==> config.mk <==
export PLATFORM = ihp-sg13g2
export DESIGN_NAME = control_sequencer
export DESIGN_NICKNAME = d
export VERILOG_FILES = /design/src/rtl/control_sequencer.sv
export SDC_FILE = /design/constraint.sdc
export NUM_CORES = 1
export LEC_CHECK = 0
export ABC_CLOCK_PERIOD_IN_PS = 1300
export CAP_MARGIN = 15
export CORE_AREA = 25 25 88 91
export DETAILED_ROUTE_END_ITERATION = 6
export DIE_AREA = 0 0 113 116
export DONT_BUFFER_PORTS = 1
export PLACE_DENSITY_LB_ADDON = 0.1
export SYNTH_ARGS = -nofsm -noshare
export SYNTH_HDL_FRONTEND = slang
export SYNTH_SLANG_ARGS = --single-unit
==> constraint.sdc <==
create_clock -name clock -period 1.3 [get_ports clock]
set_input_delay 0.195 -clock clock [delete_from_list [all_inputs] [get_ports clock]]
set_output_delay 0.195 -clock clock [all_outputs]
set_load 0.01 [all_outputs]
==> src/rtl/control_sequencer.sv <==
// Hardwired control unit for the Mini-SRC single-bus datapath: fetch in T0-T2,
// execute in T3-T7, with memory wait states held until mem_ready is sampled high.
module control_sequencer (
  input  logic        clock,
  input  logic        reset,
  input  logic [31:0] ir,
  input  logic        mem_ready,
  output logic        PCout,
  output logic        Zhighout,
  output logic        Zlowout,
  output logic        MDRout,
  output logic        HIout,
  output logic        LOout,
  output logic        InPortout,
  output logic        Cout,
  output logic        PCin,
  output logic        IRin,
  output logic        MARin,
  output logic        MDRin,
  output logic        Yin,
  output logic        Zin,
  output logic        HIin,
  output logic        LOin,
  output logic        OutPortin,
  output logic        Gra,
  output logic        Grb,
  output logic        Grc,
  output logic        Rin,
  output logic        Rout,
  output logic        BAout,
  output logic        IncPC,
  output logic        Read,
  output logic        Write,
  output logic [4:0]  alu_op,
  output logic        run,
  output logic        illegal,
  output logic [3:0]  dbg_state
);

  typedef enum logic [3:0] {T0, T1, T2, T3, T4, T5, T6, T7, HALT} state_t;

  typedef struct packed {
    logic pc_out, zhigh_out, zlow_out, mdr_out, hi_out, lo_out, inport_out, c_out;
    logic pc_in, ir_in, mar_in, mdr_in, y_in, z_in, hi_in, lo_in, outport_in;
    logic gra, grb, grc, r_in, r_out, ba_out, inc_pc, read, write, illegal;
    logic [4:0] alu_op;
  } ctl_t;

  localparam logic [4:0] OP_LD = 5'd0, OP_ST = 5'd2, OP_HALT = 5'd27;

  state_t     state, state_next;
  ctl_t       c, ctl;
  logic [4:0] op;
  logic [3:0] step_full;
  logic [2:0] step, last_step;
  logic       in_wait;
  logic       ir_unused;

  assign op        = ir[31:27];
  assign ir_unused = ^ir[26:0];
  assign step_full = state - T3;
  assign step      = step_full[2:0];

  // Index of the final execute step, and whether this step is a memory wait.
  always_comb begin
    last_step = 3'd0;
    if (op == OP_LD || op == OP_ST)                   last_step = 3'd4;
    else if (op == 5'd1 || (op >= 5'd3 && op <= 5'd14)) last_step = 3'd2;
    else if (op == 5'd15 || op == 5'd16)              last_step = 3'd3;
    else if (op == 5'd17 || op == 5'd18)              last_step = 3'd1;
    in_wait = (op == OP_LD && step == 3'd3) || (op == OP_ST && step == 3'd4);
  end

  always_ff @(posedge clock) begin
    if (reset) state <= T0;
    else       state <= state_next;
  end

  always_comb begin
    state_next = state;
    case (state)
      T0: state_next = T1;
      T1: if (mem_ready) state_next = T2;
      T2: state_next = T3;
      T3, T4, T5, T6, T7: begin
        if (state == T3 && op == OP_HALT) state_next = HALT;
        else if (in_wait && !mem_ready)   state_next = state;
        else if (step == last_step)       state_next = T0;
        else                              state_next = state_t'(state + 4'd1);
      end
      HALT: state_next = HALT;
      default: state_next = T0;
    endcase
  end

  always_comb begin
    c = '0;
    case (state)
      T0: begin c.pc_out = 1'b1; c.mar_in = 1'b1; c.inc_pc = 1'b1; c.z_in = 1'b1; end
      T1: begin c.zlow_out = 1'b1; c.pc_in = 1'b1; c.read = 1'b1; c.mdr_in = 1'b1; end
      T2: begin c.mdr_out = 1'b1; c.ir_in = 1'b1; end
      T3, T4, T5, T6, T7: begin
        if (op >= 5'd3 && op <= 5'd14) begin
          case (step)
            3'd0: begin c.grb = 1'b1; c.r_out = 1'b1; c.y_in = 1'b1; end
            3'd1: begin
              c.z_in = 1'b1;
              if (op <= 5'd11) begin
                c.grc = 1'b1; c.r_out = 1'b1; c.alu_op = op;
              end else begin
                c.c_out  = 1'b1;
                c.alu_op = (op == 5'd12) ? 5'd3 : (op == 5'd13) ? 5'd5 : 5'd6;
              end
            end
            default: begin c.zlow_out = 1'b1; c.gra = 1'b1; c.r_in = 1'b1; end
          endcase
        end else if (op <= 5'd2) begin
          // ldi, ld and st share the base-plus-constant address computation.
          case (step)
            3'd0: begin c.grb = 1'b1; c.ba_out = 1'b1; c.y_in = 1'b1; end
            3'd1: begin c.c_out = 1'b1; c.z_in = 1'b1; c.alu_op = 5'd3; end
            3'd2: begin
              c.zlow_out = 1'b1;
              if (op == 5'd1) begin c.gra = 1'b1; c.r_in = 1'b1; end
              else            c.mar_in = 1'b1;
            end
            3'd3: begin
              c.mdr_in = 1'b1;
              if (op == OP_LD) c.read = 1'b1;
              else begin c.gra = 1'b1; c.r_out = 1'b1; end
            end
            default: begin
              if (op == OP_LD) begin c.mdr_out = 1'b1; c.gra = 1'b1; c.r_in = 1'b1; end
              else             c.write = 1'b1;
            end
          endcase
        end else if (op == 5'd15 || op == 5'd16) begin
          case (step)
            3'd0: begin c.gra = 1'b1; c.r_out = 1'b1; c.y_in = 1'b1; end
            3'd1: begin c.grb = 1'b1; c.r_out = 1'b1; c.z_in = 1'b1; c.alu_op = op; end
            3'd2: begin c.zlow_out = 1'b1; c.lo_in = 1'b1; end
            default: begin c.zhigh_out = 1'b1; c.hi_in = 1'b1; end
          endcase
        end else if (op == 5'd17 || op == 5'd18) begin
          if (step == 3'd0) begin c.grb = 1'b1; c.r_out = 1'b1; c.z_in = 1'b1; c.alu_op = op; end
          else begin c.zlow_out = 1'b1; c.gra = 1'b1; c.r_in = 1'b1; end
        end else begin
          case (op)
            5'd20: begin c.gra = 1'b1; c.r_out = 1'b1; c.pc_in = 1'b1; end
            5'd22: begin c.inport_out = 1'b1; c.gra = 1'b1; c.r_in = 1'b1; end
            5'd23: begin c.gra = 1'b1; c.r_out = 1'b1; c.outport_in = 1'b1; end
            5'd24: begin c.hi_out = 1'b1; c.gra = 1'b1; c.r_in = 1'b1; end
            5'd25: begin c.lo_out = 1'b1; c.gra = 1'b1; c.r_in = 1'b1; end
            5'd26, OP_HALT: ;
            default: c.illegal = (state == T3);
          endcase
        end
      end
      default: ;
    endcase
  end

  // Reset silences every strobe immediately so a pending memory access drops.
  assign ctl       = reset ? '0 : c;
  assign run       = !reset && (state != HALT);
  assign dbg_state = state;

  assign PCout     = ctl.pc_out;
  assign Zhighout  = ctl.zhigh_out;
  assign Zlowout   = ctl.zlow_out;
  assign MDRout    = ctl.mdr_out;
  assign HIout     = ctl.hi_out;
  assign LOout     = ctl.lo_out;
  assign InPortout = ctl.inport_out;
  assign Cout      = ctl.c_out;
  assign PCin      = ctl.pc_in;
  assign IRin      = ctl.ir_in;
  assign MARin     = ctl.mar_in;
  assign MDRin     = ctl.mdr_in;
  assign Yin       = ctl.y_in;
  assign Zin       = ctl.z_in;
  assign HIin      = ctl.hi_in;
  assign LOin      = ctl.lo_in;
  assign OutPortin = ctl.outport_in;
  assign Gra       = ctl.gra;
  assign Grb       = ctl.grb;
  assign Grc       = ctl.grc;
  assign Rin       = ctl.r_in;
  assign Rout      = ctl.r_out;
  assign BAout     = ctl.ba_out;
  assign IncPC     = ctl.inc_pc;
  assign Read      = ctl.read;
  assign Write     = ctl.write;
  assign illegal   = ctl.illegal;
  assign alu_op    = ctl.alu_op;

endmodule

==> ihp-sg13g2_excerpts/config.mk <==
# Excerpt of ihp-sg13g2/config.mk
# The design's config.mk overrides what is set with ?=.
export DONT_USE_CELLS += \
sg13g2_lgcp_1 \
sg13g2_sighold \
sg13g2_slgcp_1 \
sg13g2_dfrbp_2
export IO_PLACER_V ?= Metal2
export IO_PLACER_H ?= Metal3
export CORE_MARGIN ?= 17.5
export PLACE_DENSITY ?= 0.65
export MIN_ROUTING_LAYER    ?= Metal2
export MAX_ROUTING_LAYER    ?= Metal5
==> ihp-sg13g2_excerpts/tech.lef <==
# Excerpt of ihp-sg13g2/lef/sg13g2_tech.lef
LAYER Metal2
  TYPE ROUTING ;
  DIRECTION VERTICAL ;
  PITCH 0.48 ;
  WIDTH 0.20 ;
END Metal2
LAYER Metal3
  TYPE ROUTING ;
  DIRECTION HORIZONTAL ;
  PITCH 0.42 ;
  WIDTH 0.20 ;
END Metal3
LAYER Metal4
  TYPE ROUTING ;
  DIRECTION VERTICAL ;
  PITCH 0.48 ;
  WIDTH 0.20 ;
END Metal4
LAYER Metal5
  TYPE ROUTING ;
  DIRECTION HORIZONTAL ;
  PITCH 0.42 ;
  WIDTH 0.20 ;
END Metal5
# Excerpt of ihp-sg13g2/lef/sg13g2_stdcell.lef
SITE CoreSite
  CLASS CORE ;
  SIZE 0.48 BY 3.78 ;
END CoreSite
==> ihp-sg13g2_excerpts/setRC.tcl <==
# Excerpt of ihp-sg13g2/setRC.tcl
# Resistance in kohm and capacitance in pF, per um of wire. Final timing uses extracted values instead.
set_layer_rc -layer Metal2 -resistance 2.53519E-03 -capacitance 1.69121E-04
set_layer_rc -layer Metal3 -resistance 1.54329E-03 -capacitance 1.82832E-04
set_layer_rc -layer Metal4 -resistance 6.31424E-04 -capacitance 1.66454E-04
set_layer_rc -layer Metal5 -resistance 6.84051E-04 -capacitance 8.57431E-05
set_wire_rc -signal -resistance 2.07259E-03 -capacitance 1.73072E-04
set_wire_rc -clock -resistance 2.48603E-03 -capacitance 1.44812E-04
==> ihp-sg13g2_excerpts/cells.lib <==
/* Parts of the Liberty data used for synthesis and timing (excerpt, values as in the source). It
   holds, for a selection of cell families, the type with the most total area after synthesis (run
   1). It also covers part of the worst setup path after layout (run 1). Some of that path's arcs
   have their delay table, with only the index points near the path's slews and loads. Where several
   tables fit an arc's edges, the slowest sets its delay; tables that set no delay on this path are
   left out. Other cells, attributes and tables are omitted. */
/* ihp-sg13g2/lib/sg13g2_stdcell_typ_1p20V_25C.lib */
library (sg13g2_stdcell_typ_1p20V_25C) {
  delay_model : table_lookup;
  capacitive_load_unit (1,pf);
  leakage_power_unit : "1pW";
  time_unit : "1ns";
  voltage_unit : "1V";
  nom_temperature : 25;
  nom_voltage : 1.2;
  operating_conditions (sg13g2_stdcell_typ_1p20V_25C) {
    process : 1;
    temperature : 25;
    voltage : 1.2;
  }
  lu_table_template (TIMING_DELAY_7x7ds1) {
    variable_1 : input_net_transition;
    variable_2 : total_output_net_capacitance;
  }
  cell (sg13g2_a21oi_1) {
    area : 9.072;
    cell_leakage_power : 114.477;
    pin (Y) {
      direction : "output";
      function : "!((A1*A2)+B1)";
      max_capacitance : 0.3;
    }
    pin (A1) {
      direction : "input";
      capacitance : 0.00301392;
    }
    pin (A2) {
      direction : "input";
      capacitance : 0.00304949;
    }
    pin (B1) {
      direction : "input";
      capacitance : 0.00287829;
    }
  }
  cell (sg13g2_a221oi_1) {
    area : 14.5152;
    pin (Y) {
      direction : "output";
      function : "!((A1*A2)+(B1*B2)+C1)";
      max_capacitance : 0.3;
      timing () {
        related_pin : "A1";
        timing_sense : negative_unate;
        timing_type : combinational;
        when : "(A2 * B1 * !B2 * !C1)";
        cell_rise (TIMING_DELAY_7x7ds1) {
          index_1 ("0.0186, 0.0966");
          index_2 ("0.001, 0.0234, 0.039");
          values ( \
            "0.10679, 0.30735, 0.444921", \
            "0.135137, 0.3378, 0.475713" \
          );
        }
      }
    }
    pin (A1) {
      direction : "input";
      capacitance : 0.00296655;
    }
    pin (A2) {
      direction : "input";
      capacitance : 0.00300247;
    }
    pin (B1) {
      direction : "input";
      capacitance : 0.00292453;
    }
    pin (B2) {
      direction : "input";
      capacitance : 0.00302059;
    }
    pin (C1) {
      direction : "input";
      capacitance : 0.0028559;
    }
  }
  cell (sg13g2_buf_2) {
    area : 9.072;
    pin (X) {
      direction : "output";
      function : "A";
      max_capacitance : 0.6;
      timing () {
        related_pin : "A";
        timing_sense : positive_unate;
        timing_type : combinational;
        cell_rise (TIMING_DELAY_7x7ds1) {
          index_1 ("0.0186, 0.0966, 0.174, 0.3294");
          index_2 ("0.001, 0.0468");
          values ( \
            "0.0560683, 0.126202", \
            "0.0935084, 0.164723", \
            "0.117733, 0.190429", \
            "0.152792, 0.229717" \
          );
        }
      }
    }
    pin (A) {
      direction : "input";
      capacitance : 0.00261926;
    }
  }
  cell (sg13g2_dfrbpq_1) {
    area : 48.9888;
    cell_leakage_power : 510.516;
    pin (Q) {
      direction : "output";
      function : "IQ";
      max_capacitance : 0.3;
    }
    pin (CLK) {
      direction : "input";
      capacitance : 0.00276968;
    }
    pin (D) {
      direction : "input";
      capacitance : 0.00141962;
    }
    pin (RESET_B) {
      direction : "input";
      capacitance : 0.00508666;
    }
    ff (IQ,IQN) {
      clear : "RESET_B'";
      clocked_on : "CLK";
      next_state : "D";
    }
  }
  cell (sg13g2_nand2_1) {
    area : 7.2576;
    cell_leakage_power : 81.2456;
    pin (Y) {
      direction : "output";
      function : "!(A*B)";
      max_capacitance : 0.3;
    }
    pin (A) {
      direction : "input";
      capacitance : 0.00288593;
    }
    pin (B) {
      direction : "input";
      capacitance : 0.00297812;
    }
  }
  cell (sg13g2_nand3_1) {
    area : 9.072;
    pin (Y) {
      direction : "output";
      function : "!(A*B*C)";
      max_capacitance : 0.3;
      timing () {
        related_pin : "C";
        timing_sense : negative_unate;
        timing_type : combinational;
        cell_rise (TIMING_DELAY_7x7ds1) {
          index_1 ("0.0186, 0.0966");
          index_2 ("0.001, 0.0234, 0.039");
          values ( \
            "0.0313866, 0.0958941, 0.139441", \
            "0.0617536, 0.139592, 0.184045" \
          );
        }
      }
    }
    pin (A) {
      direction : "input";
      capacitance : 0.00287977;
    }
    pin (B) {
      direction : "input";
      capacitance : 0.00300949;
    }
    pin (C) {
      direction : "input";
      capacitance : 0.00297917;
    }
  }
  cell (sg13g2_nor2_1) {
    area : 7.2576;
    cell_leakage_power : 82.9235;
    pin (Y) {
      direction : "output";
      function : "!(A+B)";
      max_capacitance : 0.3;
    }
    pin (A) {
      direction : "input";
      capacitance : 0.00304068;
    }
    pin (B) {
      direction : "input";
      capacitance : 0.00291906;
    }
  }
  cell (sg13g2_o21ai_1) {
    area : 9.072;
    cell_leakage_power : 126.64;
    pin (Y) {
      direction : "output";
      function : "!((A1+A2)*B1)";
      max_capacitance : 0.3;
    }
    pin (A1) {
      direction : "input";
      capacitance : 0.00337155;
    }
    pin (A2) {
      direction : "input";
      capacitance : 0.0033406;
    }
    pin (B1) {
      direction : "input";
      capacitance : 0.00320963;
    }
  }
  cell (sg13g2_xor2_1) {
    area : 14.5152;
    pin (X) {
      direction : "output";
      function : "(A^B)";
      max_capacitance : 0.3;
      timing () {
        related_pin : "A";
        timing_sense : positive_unate;
        timing_type : combinational;
        when : "!B";
        cell_fall (TIMING_DELAY_7x7ds1) {
          index_1 ("0.0186, 0.0966");
          index_2 ("0.001, 0.0234");
          values ( \
            "0.0876569, 0.14919", \
            "0.116582, 0.179129" \
          );
        }
      }
    }
    pin (A) {
      direction : "input";
      capacitance : 0.00574527;
    }
    pin (B) {
      direction : "input";
      capacitance : 0.00513561;
    }
  }
}
Word level (Yosys, flattened, before mapping):

Cells that the tools add are included.

* add/sub/neg operators: 2
* $lt $le $gt $ge: 4
* eq/ne operators: 31
* mux-type cells: 115
* reductions and logical operators: 26

Operator list (count)
* 1-bit 2-to-1 mux: 63
* 5-bit == test (second input constant): 10
* 5-bit 2-to-1 mux: 8
* 2-bit 2-to-1 mux: 16
* 32-bit 2-to-1 mux: 1
* 3-bit 2-to-1 mux: 8
* 4-bit 2-to-1 mux: 6
* 4-bit case mux with 5 select lines: 1
* 1-bit case mux with 2 select lines: 9
* 4-bit by 3-bit == test with 1-bit output (second input constant): 4
* 5-bit by 4-bit == test with 1-bit output (second input constant): 3
* 5-bit by 4-bit less-or-equal comparator with 1-bit output (second input constant): 2
* 5-bit OR reduction: 2
* 9-bit 2-to-1 mux: 1
* 3-bit OR reduction: 3
* 4-bit by 2-bit == test with 1-bit output (second input constant): 2
* 7-bit 2-to-1 mux: 1
* 7-bit OR reduction: 1
* 3-bit by 2-bit == test with 1-bit output (second input constant): 2
* 1-bit logical AND: 6
* 5-bit by 1-bit == test with 1-bit output (second input constant): 1
* 5-bit by 2-bit == test with 1-bit output (second input constant): 1
* 5-bit by 2-bit >= comparator with 1-bit output (second input constant): 1
* 5-bit by 2-bit less-or-equal comparator with 1-bit output (second input constant): 1
* other kinds (19): 25

* flip-flop bits (word level): 4

Logic depth before layout (Yosys ltp):

Gate-level depths: netlist (run 1).

* depth after elaboration: 11
* mapped depth: 8
* depth with buffers taken out: 6

Worst setup path before layout (run 1):

OpenSTA, ideal clock, no wires.

* kind: register -> output
* from: register state[1], in the netlist dbg_state[1]
* to: output HIout
* arrival: 1.006 ns
* data required time: 1.105 ns
* setup slack: 0.099 ns
* cell stages (with the launch flop): 9
* buffers on the path: 2
* cells stage by stage: dfrbpq_1 > buf_2 > nand2_1 > inv_1 > o21ai_1 > buf_1 > inv_1 > nand2_1 > nor4_1

* longest elaborated chain between the ends: 4
* elaborated cells between the ends (all ways): 8
* those cells by class: eq/ne (5); mux (2); reduce/logical (1)

RTL lines
* start, declared: line 51 `state_t state, state_next;`
* start signal, assigned: line 76 `else state <= state_next;`
* 4-bit by 2-bit == test with 1-bit output or 4-bit by 3-bit == test with 1-bit output (tied branches): line 98 `case (state)`
* 5-bit OR reduction (*): line 98
* 4-bit 2-to-1 mux (*): line 98
* 32-bit 2-to-1 mux (*): line 164 `assign ctl = reset ? '0 : c;`
* end, declared: line 12 `output logic HIout,`

Mark *: on every way between the ends. The rest lies on a longest branch, timed or not.

Worst setup path in the final report (run 1):

* from: register state[1], in the netlist dbg_state[1]
* to: output Gra

* longest elaborated chain between the ends: 9
* elaborated cells between the ends (all ways): 22
* those cells by class: add/sub (1); eq/ne (8); mux (10); reduce/logical (3)

RTL lines
* 3-bit by 2-bit subtractor with 3-bit output: line 61 `assign step_full = state - T3;`
* 3-bit logical NOT
* 1-bit 2-to-1 mux: line 145 `if (step == 3'd0) begin c.grb = 1'b1; c.r_out = 1'b1; c.z_in = 1'b1; c.alu_op = op; end`
* 1-bit 2-to-1 mux: line 144 `end else if (op == 5'd17 || op == 5'd18) begin`
* 2-bit 2-to-1 mux: line 137 `end else if (op == 5'd15 || op == 5'd16) begin`
* 2-bit 2-to-1 mux: line 117 `end else if (op <= 5'd2) begin`
* 2-bit 2-to-1 mux: line 103 `if (op >= 5'd3 && op <= 5'd14) begin`
* 9-bit 2-to-1 mux (*): line 98
* 32-bit 2-to-1 mux (*): line 164
* end, declared: line 25 `output logic Gra,`

Marked as above.

Cells and area after synthesis (run 1), for the excerpt's cell types:

Cells by type
* dfrbpq_1: count 4, area of all instances 196.0 sq um
* nor2_1: count 24, area of all instances 174.2 sq um
* a21oi_1: count 17, area of all instances 154.2 sq um
* nand2_1: count 16, area of all instances 116.1 sq um
* o21ai_1: count 11, area of all instances 99.8 sq um
* nand3_1: count 9, area of all instances 81.6 sq um
* buf_2: count 5, area of all instances 45.4 sq um
* a221oi_1: count 2, area of all instances 29.0 sq um
* xor2_1: count 2, area of all instances 29.0 sq um
* types not in the excerpt (23): count 102, area of all instances 1075.6 sq um
* total: count 192, area of all instances 2001.0 sq um

Worst setup path after layout (run 1), arc by arc:

Extracted parasitics: loads include the wires, and delays are computed at the effective capacitance, not at the whole load.

* kind: register -> output
* clock arrival at the launching flip-flop: 0.1360 ns

Arc by arc
* dfrbpq_2: timing arc CLK->Q, transitions rise->fall, input wire delay 0.0000 ns, input slew 0.0287 ns, fanout 4, load capacitance 0.0295 pF, cell delay 0.2099 ns, output arrival 0.3459 ns
* buf_8: timing arc A->X, transitions fall->fall, input wire delay 0.0010 ns, input slew 0.0579 ns, fanout 3, load capacitance 0.0135 pF, cell delay 0.0862 ns, output arrival 0.4331 ns
* xor2_1: timing arc A->X, transitions fall->fall, input wire delay 0.0001 ns, input slew 0.0220 ns, fanout 1, load capacitance 0.0039 pF, cell delay 0.0968 ns, output arrival 0.5300 ns
* nand3_1: timing arc C->Y, transitions fall->rise, input wire delay 0.0000 ns, input slew 0.0428 ns, fanout 1, load capacitance 0.0051 pF, cell delay 0.0534 ns, output arrival 0.5834 ns
* a21oi_1: timing arc A1->Y, transitions rise->fall, input wire delay 0.0001 ns, input slew 0.0440 ns, fanout 1, load capacitance 0.0034 pF, cell delay 0.0594 ns, output arrival 0.6429 ns
* mux2_1: timing arc A0->X, transitions fall->fall, input wire delay 0.0000 ns, input slew 0.0439 ns, fanout 1, load capacitance 0.0046 pF, cell delay 0.1195 ns, output arrival 0.7624 ns
* a221oi_1: timing arc A1->Y, transitions fall->rise, input wire delay 0.0000 ns, input slew 0.0392 ns, fanout 1, load capacitance 0.0040 pF, cell delay 0.1408 ns, output arrival 0.9032 ns
* buf_2: timing arc A->X, transitions rise->rise, input wire delay 0.0000 ns, input slew 0.1174 ns, fanout 2, load capacitance 0.0143 pF, cell delay 0.1208 ns, output arrival 1.0241 ns
* a21oi_2: timing arc A2->Y, transitions rise->fall, input wire delay 0.0002 ns, input slew 0.0429 ns, fanout 1, load capacitance 0.0124 pF, cell delay 0.0742 ns, output arrival 1.0985 ns

* arrival: 1.0986 ns
* data required time: 1.1050 ns
* setup slack: 0.0064 ns

==> reports/summary.txt, run 1 <==
Drt pass-1 iters: 4
Syn Area/Cell: 10.4 um2
Sink Count: 4
Top sig layer: Metal4
Leak Pwr: 107 nW
Area growth from synthesis to layout: 18.8%
Status: complete, no violations
RD Place Congestion: 0.514
Routed wl Metal4: 183 um
Fin worst setup slack: 6.37 ps
Design area: 2380 um2
Residual DRC: 0
Gr usage total: 5.93%
Largest family of logic cells by synthesized area: simple AND/OR/NAND/NOR gates
Final core occ: 59.3%
Post-synthesis simple-gate area fraction: 47.2%
Crit Path Class: register to output pin
Slew @ Worst Pin: 291 ps
Synth top area cells: dfrbpq_1, nor2_1, a21oi_1, nand2_1, nor3_1
Critical Path RT: 1110 ps
CP peak stage delay: 210 ps
Seq/Total Area, Yosys: 9.79%
Final min period: 1290 ps
Place WS: 91.4 ps
Antenna violations before repair: 0
Crit start category: register
Largest register FFs: 4
Post-route Metal2 wirelength: 3280 um
Synth area leader: dfrbpq_1
Syn Inst Count: 192
Violation count after the first detailed-routing iteration: 140
Layout cell share with drive strength beyond 1: 20.6%
Top-Level Pins: 72
Clk_skew: 1.06 ps
Primary FF master, synth: dfrbpq_1
Filler Cell Count: 259
Period utilization: 99.5%
FF+latch count, synth: 4
Hold Path Class: primary input to register
Die X: 113 um
IO buf count: 0
RSZ-0062 raised after global routing: true
Core ar.: 4010 um2
CP max stage cell: dfrbpq_2
Fmax: 773 MHz
Gr ovfl total: 0
Nets: 265
Clock slew at reported path FFs: 30 ps
Post-detailed-route wirelength per cell: 26.1 um
Root buffer cell: buf_2
H-Tree Depth: 1
Total CTS buffers: 3
Crit Path Max Fanout: 4
PwrDens: 343 nW/um2
Post-CTS Hold Buffers: 0
Max rail drop VDD: 0.00434 V
Antenna cells: 0
Largest net degree at the start of global routing: 22
Post-synth top area share: 9.79%
Compound-gate portion of the synthesized area: 21.0%
Antenna Nets Post-Route: 0
N_taps: 0
Total Die Area: 13100 um2
Final-report hold violation count: 0
Rows: 17
Metal3 WL: 2500 um
Routed wire length: 5960 um
CP Cell Sequence: buf_8 -> xor2_1 -> nand3_1 -> a21oi_1 -> mux2_1 -> a221oi_1 -> buf_2 -> a21oi_2
Max-cap violation count: 0
DP Area: 2090 um2
Die Span Y: 116 um
First-pass GRT wire length: 8780 um
Via density: 6.43
CTS tree: built
Worst-skew pair later-pin latency: 140 ps
Yosys warnings: 1
Critical Path End Type: output pin
Max-slew headroom: 88.4%
Xor/xnor cell area share of the yosys netlist: 4.35%
# setup viols final: 0
Multiplexer share of the synthesized area: 2.72%
CP Data Arrival Time: 1100 ps
Max-fanout violation count: 0
Max-slew violations: 0
DR vias: 1465
Starting density of the core: 49.9%
Synthesized cell area: 2000 um2
Netlist cell types: 32
Longest Clk Path Bufs: 2
Vias in the first global route: 1341
DP Wirelength: 4650 um
[what timing repair did]
action / in CTS / in global routing
gates resized for setup: 9 / 23
pin swaps: 3 / 14
setup buffers: 2 / 12
endpoints found under the setup margin: 10 / 19
[cells by family after synthesis]
| group | Yosys count |
|---|---|
| AND/OR/NAND/NOR | 103 |
| AO/OA/AOI/OAI | 42 |
| buffers and inverters | 33 |
| XOR/XNOR | 6 |
| flip-flops | 4 |
| multiplexers | 3 |
| other | 1 |
[layout make-up]
cell class,count,area (um2),area share (%)
clock buffer,3,27.2,1.15
inverter,13,72.6,3.05
multi-input combinational,154,1620,68.1
sequential,4,201,8.47
tie,4,29.0,1.22
timing repair buffer,50,428,18.0
[Yosys cell counts (5+ instances only)]
master,n
nor3_1,12
nand3_1,9
buf_2,5
nand4_1,8
a21oi_1,17
nor2_1,24
nand2b_1,5
nor4_1,7
nand2_1,16
o21ai_1,11
buf_1,11
a22oi_1,8
inv_1,13
[critical path: cells and delay by family (launching register included)]
family / cells / cell delay [ps]
AOI/OAI and AO/OA: 3 / 270
and+or+nand+nor: 1 / 50
muxes: 1 / 120
buffers and inverters: 2 / 210
xor gates and xnor gates: 1 / 100
DFF: 1 / 210
[report_power, final]
group | internal [mW] | switching [mW]
Combinational | 0.213 | 0.300
Sequential | 0.204 | 0.0241
Clock | 0.0449 | 0.0295
[placed cells by master (no fill, tap or decap), types with 5 or more instances in the layout]
master / synthesis / layout
buf_1: 11 / 33
nor2_1: 24 / 19
buf_2: 5 / 17
a21oi_1: 17 / 13
nand2_1: 16 / 13
inv_1: 13 / 12
o21ai_1: 11 / 11
nor3_1: 12 / 9
nand3_1: 9 / 9
nand4_1: 8 / 8
a22oi_1: 8 / 8
nor2_2: 1 / 6
nand2b_1: 5 / 5
[through the flow]
| step | std cells | total power, mW | hold slack, ps | TNS [ps] |
|---|---|---|---|---|
| finish | 228 | 0.816 | 109 | 0 |
| global route | 228 | 0.881 | 100 | -366 |
| CTS | 216 | 0.736 | 109 | 0 |
| detailed placement | 211 | 0.642 | 252 | 0 |
| global placement | 211 | 0.639 | 252 | 0 |
| floorplan | 195 | 0.543 | 248 | 0 |
[per-layer routing]
metal | track usage (%) | vias to the layer above
Metal5 | 0 | -
Metal4 | 0 | 0
Metal2 | 15.8 | 678
Metal1 | - | 738
Metal3 | 8.65 | 49
[final timing paths]
check	start	endpoint	slack (ps)	depth (start not counted)
worst max-delay path	dbg_state[1]	Gra	6	8
worst min-delay path	reset	dbg_state[3]	110	1
worst max register to register	dbg_state[0]	dbg_state[2]	110	6
worst min register to register	dbg_state[0]	dbg_state[3]	480	4
(Power assumes the default switching activity.)
==> run 2, diff against run 1 <==
Settings changed: CORE_AREA 25 25 88 91 to default, CORE_MARGIN from default to 25, CORE_UTILIZATION from default to 25, DIE_AREA 0 0 113 116 to default.
==> reports/summary.txt, run 2 (synthesized netlist as in run 1, its figures left out) <==
Fin worst setup slack: -5.37 ps (was 6.37 ps)
Hold depth: 1 (unchanged)
Critical Path End Type: output pin (unchanged)
Max-fanout violation count: 0 (unchanged)
R2R Setup Slk: 170 ps (was 110 ps)
Fmax: 766 MHz (was 773 MHz)
Routed wire length: 6530 um (was 5960 um)
Residual DRC: 0 (unchanged)
Layout cell share with drive strength beyond 1: 25.0% (was 20.6%)
Antenna violations before repair: 0 (unchanged)
Area growth from synthesis to layout: 21.8% (was 18.8%)
Final min period: 1310 ps (was 1290 ps)
Post-CTS Hold Buffers: 0 (unchanged)
Starting density of the core: 25.9% (was 49.9%)
Crit Path Class: register to output pin (unchanged)
CTS tree: built (unchanged)
Worst R2R Start: dbg_state[1] (was dbg_state[0])
H-Tree Depth: 1 (unchanged)
Failing checks: negative setup slack
Largest register FFs: 4 (unchanged)
End point of the critical path: Gra (unchanged)
Status: finished, violations left (was complete, no violations)
Rows: 23 (was 17)
Period utilization: 100% (was 99.5%)
Commonest non-fill, non-tap cell in the layout: buf_1 (unchanged)
Top-Level Pins: 72 (unchanged)
Clock slew at reported path FFs: 30 ps (about the same)
Final-report hold violation count: 0 (unchanged)
RD Place Congestion: 0.523 (was 0.514)
Gr ovfl total: 0 (unchanged)
DR vias: 1448 (was 1465)
Die X: 139 um (was 113 um)
Nets: 265 (unchanged)
Die Span Y: 139 um (was 116 um)
Vias in the first global route: 1491 (was 1341)
Violation count after the first detailed-routing iteration: 97 (was 140)
Total Die Area: 19500 um2 (was 13100 um2)
CP Data Arrival Time: 1110 ps (was 1100 ps)
Largest net degree at the start of global routing: 22 (unchanged)
Slew @ Worst Pin: 278 ps (was 291 ps)
Critical Path RT: 1110 ps (about the same)
# setup viols final: 1 (was 0)
RSZ-0062 raised after global routing: true (unchanged)
Max-slew headroom: 88.9% (was 88.4%)
Antenna cells: 0 (unchanged)
Hold WS: 96.6 ps (was 109 ps)
FF-to-FF path depth: 7 (was 6)
Max rail drop VDD: 0.00351 V (was 0.00434 V)
Longest Clk Path Bufs: 2 (unchanged)
Worst-skew pair later-pin latency: 150 ps (was 140 ps)
N_taps: 0 (unchanged)
Gr usage total: 4.39% (was 5.93%)
Max-slew violations: 0 (unchanged)
Core ar.: 7720 um2 (was 4010 um2)
Hold Path Class: primary input to register (unchanged)
CP startpoint: dbg_state[1] (unchanged)
Max-cap violation count: 0 (unchanged)
Crit Path Max Fanout: 7 (was 4)
Drt pass-1 iters: 4 (unchanged)
Placed Instances: 214 (was 211)
IO buf count: 0 (unchanged)
Sink Count: 4 (unchanged)
Total CTS buffers: 3 (unchanged)
Tot Pwr: 0.867 mW (was 0.816 mW)
First-pass GRT wire length: 9840 um (was 8780 um)
Reg-to-Reg End: dbg_state[2] (unchanged)
Leak Pwr: 329 nW (was 107 nW)
Via density: 6.35 (was 6.43)
PwrDens: 356 nW/um2 (was 343 nW/um2)
Root buffer cell: buf_4 (was buf_2)
Crit start category: register (unchanged)
Antenna Nets Post-Route: 0 (unchanged)
DP Wirelength: 5230 um (was 4650 um)
Filler Cell Count: 577 (was 259)
Post-detailed-route wirelength per cell: 28.6 um (was 26.1 um)
Clk_skew: 0.252 ps (was 1.06 ps)
Finished Layout Cells: 228 (unchanged)
Most frequent cells in the layout: buf_1, nor2_1, buf_2 (unchanged)
-- run 2: changes by cell type in the layout (fill, tap and decap cells not counted), moves of 2 or more --
cell | previous run | this run
buf_1 | 33 | 31
nand2_1 | 13 | 11
nor2b_1 | 2 | 0
buf_4 | 1 | 4
nand2_2 | 3 | 5
nor2b_2 | 1 | 3
-- run 2: cell type report --
type	instances	area [um2]	area share [%]
sequential	4	201	8.26
timing repair buffer	50	432	17.7
inverter	13	72.6	2.98
multi-input combinational	154	1660	68.1
tie	4	29.0	1.19
clock buffer	3	43.5	1.79
-- run 2: worst max-delay path: stages (launching register included) --
cell	delay, ps
dfrbpq_2	200
buf_1	80
inv_1	50
buf_4	120
nand2_1	50
a21o_1	120
a221oi_1	130
buf_2	120
a21oi_2	80
-- run 2: timing repair --
action | CTS | global route
endpoints found under the setup margin | 21 | 18
resized for setup | 17 | 24
pin swaps | 3 | 17
setup buffers | 4 | 7
-- run 2: power by group --
part	internal [mW]	switching, mW
combinational	0.215	0.309
clock	0.0836	0.0326
sequential	0.204	0.0228
total	0.503	0.364
-- run 2: how the worst min path moves through the flow --
| stage | startpoint | to | slack (ps) |
|---|---|---|---|
| after global routing | reset | dbg_state[3] | 90 |
| final | reset | dbg_state[3] | 100 |
| after floorplan | reset | dbg_state[3] | 250 |
| after global placement | reset | dbg_state[3] | 260 |
| after CTS | reset | dbg_state[3] | 100 |
| after detailed placement | reset | dbg_state[3] | 260 |
-- run 2: metal layers --
| metal | vias to the layer above | track usage [%] | routed length (um) |
|---|---|---|---|
| Metal1 | 746 | - | - |
| Metal2 | 676 | 10.2 | 3200 |
| Metal3 | 26 | 7.46 | 3150 |
| Metal4 | 0 | 0.187 | 175 |
| Metal5 | - | 0 | 0 |
-- run 2: through the flow --
| step | cell area [um2] | TNS [ps] | setup slack, ps | utilization (%) |
|---|---|---|---|---|
| CTS | 2240 | -3.64 | -3.64 | 29.0 |
| floorplan | 2020 | 0 | 99.0 | - |
| global route | 2440 | -538 | -80.8 | 31.6 |
| detailed placement | 2110 | 0 | 61.7 | 27.3 |
| global placement | 2110 | 0 | 64.5 | 27.3 |
| finish | 2440 | -5.37 | -5.37 | 31.6 |
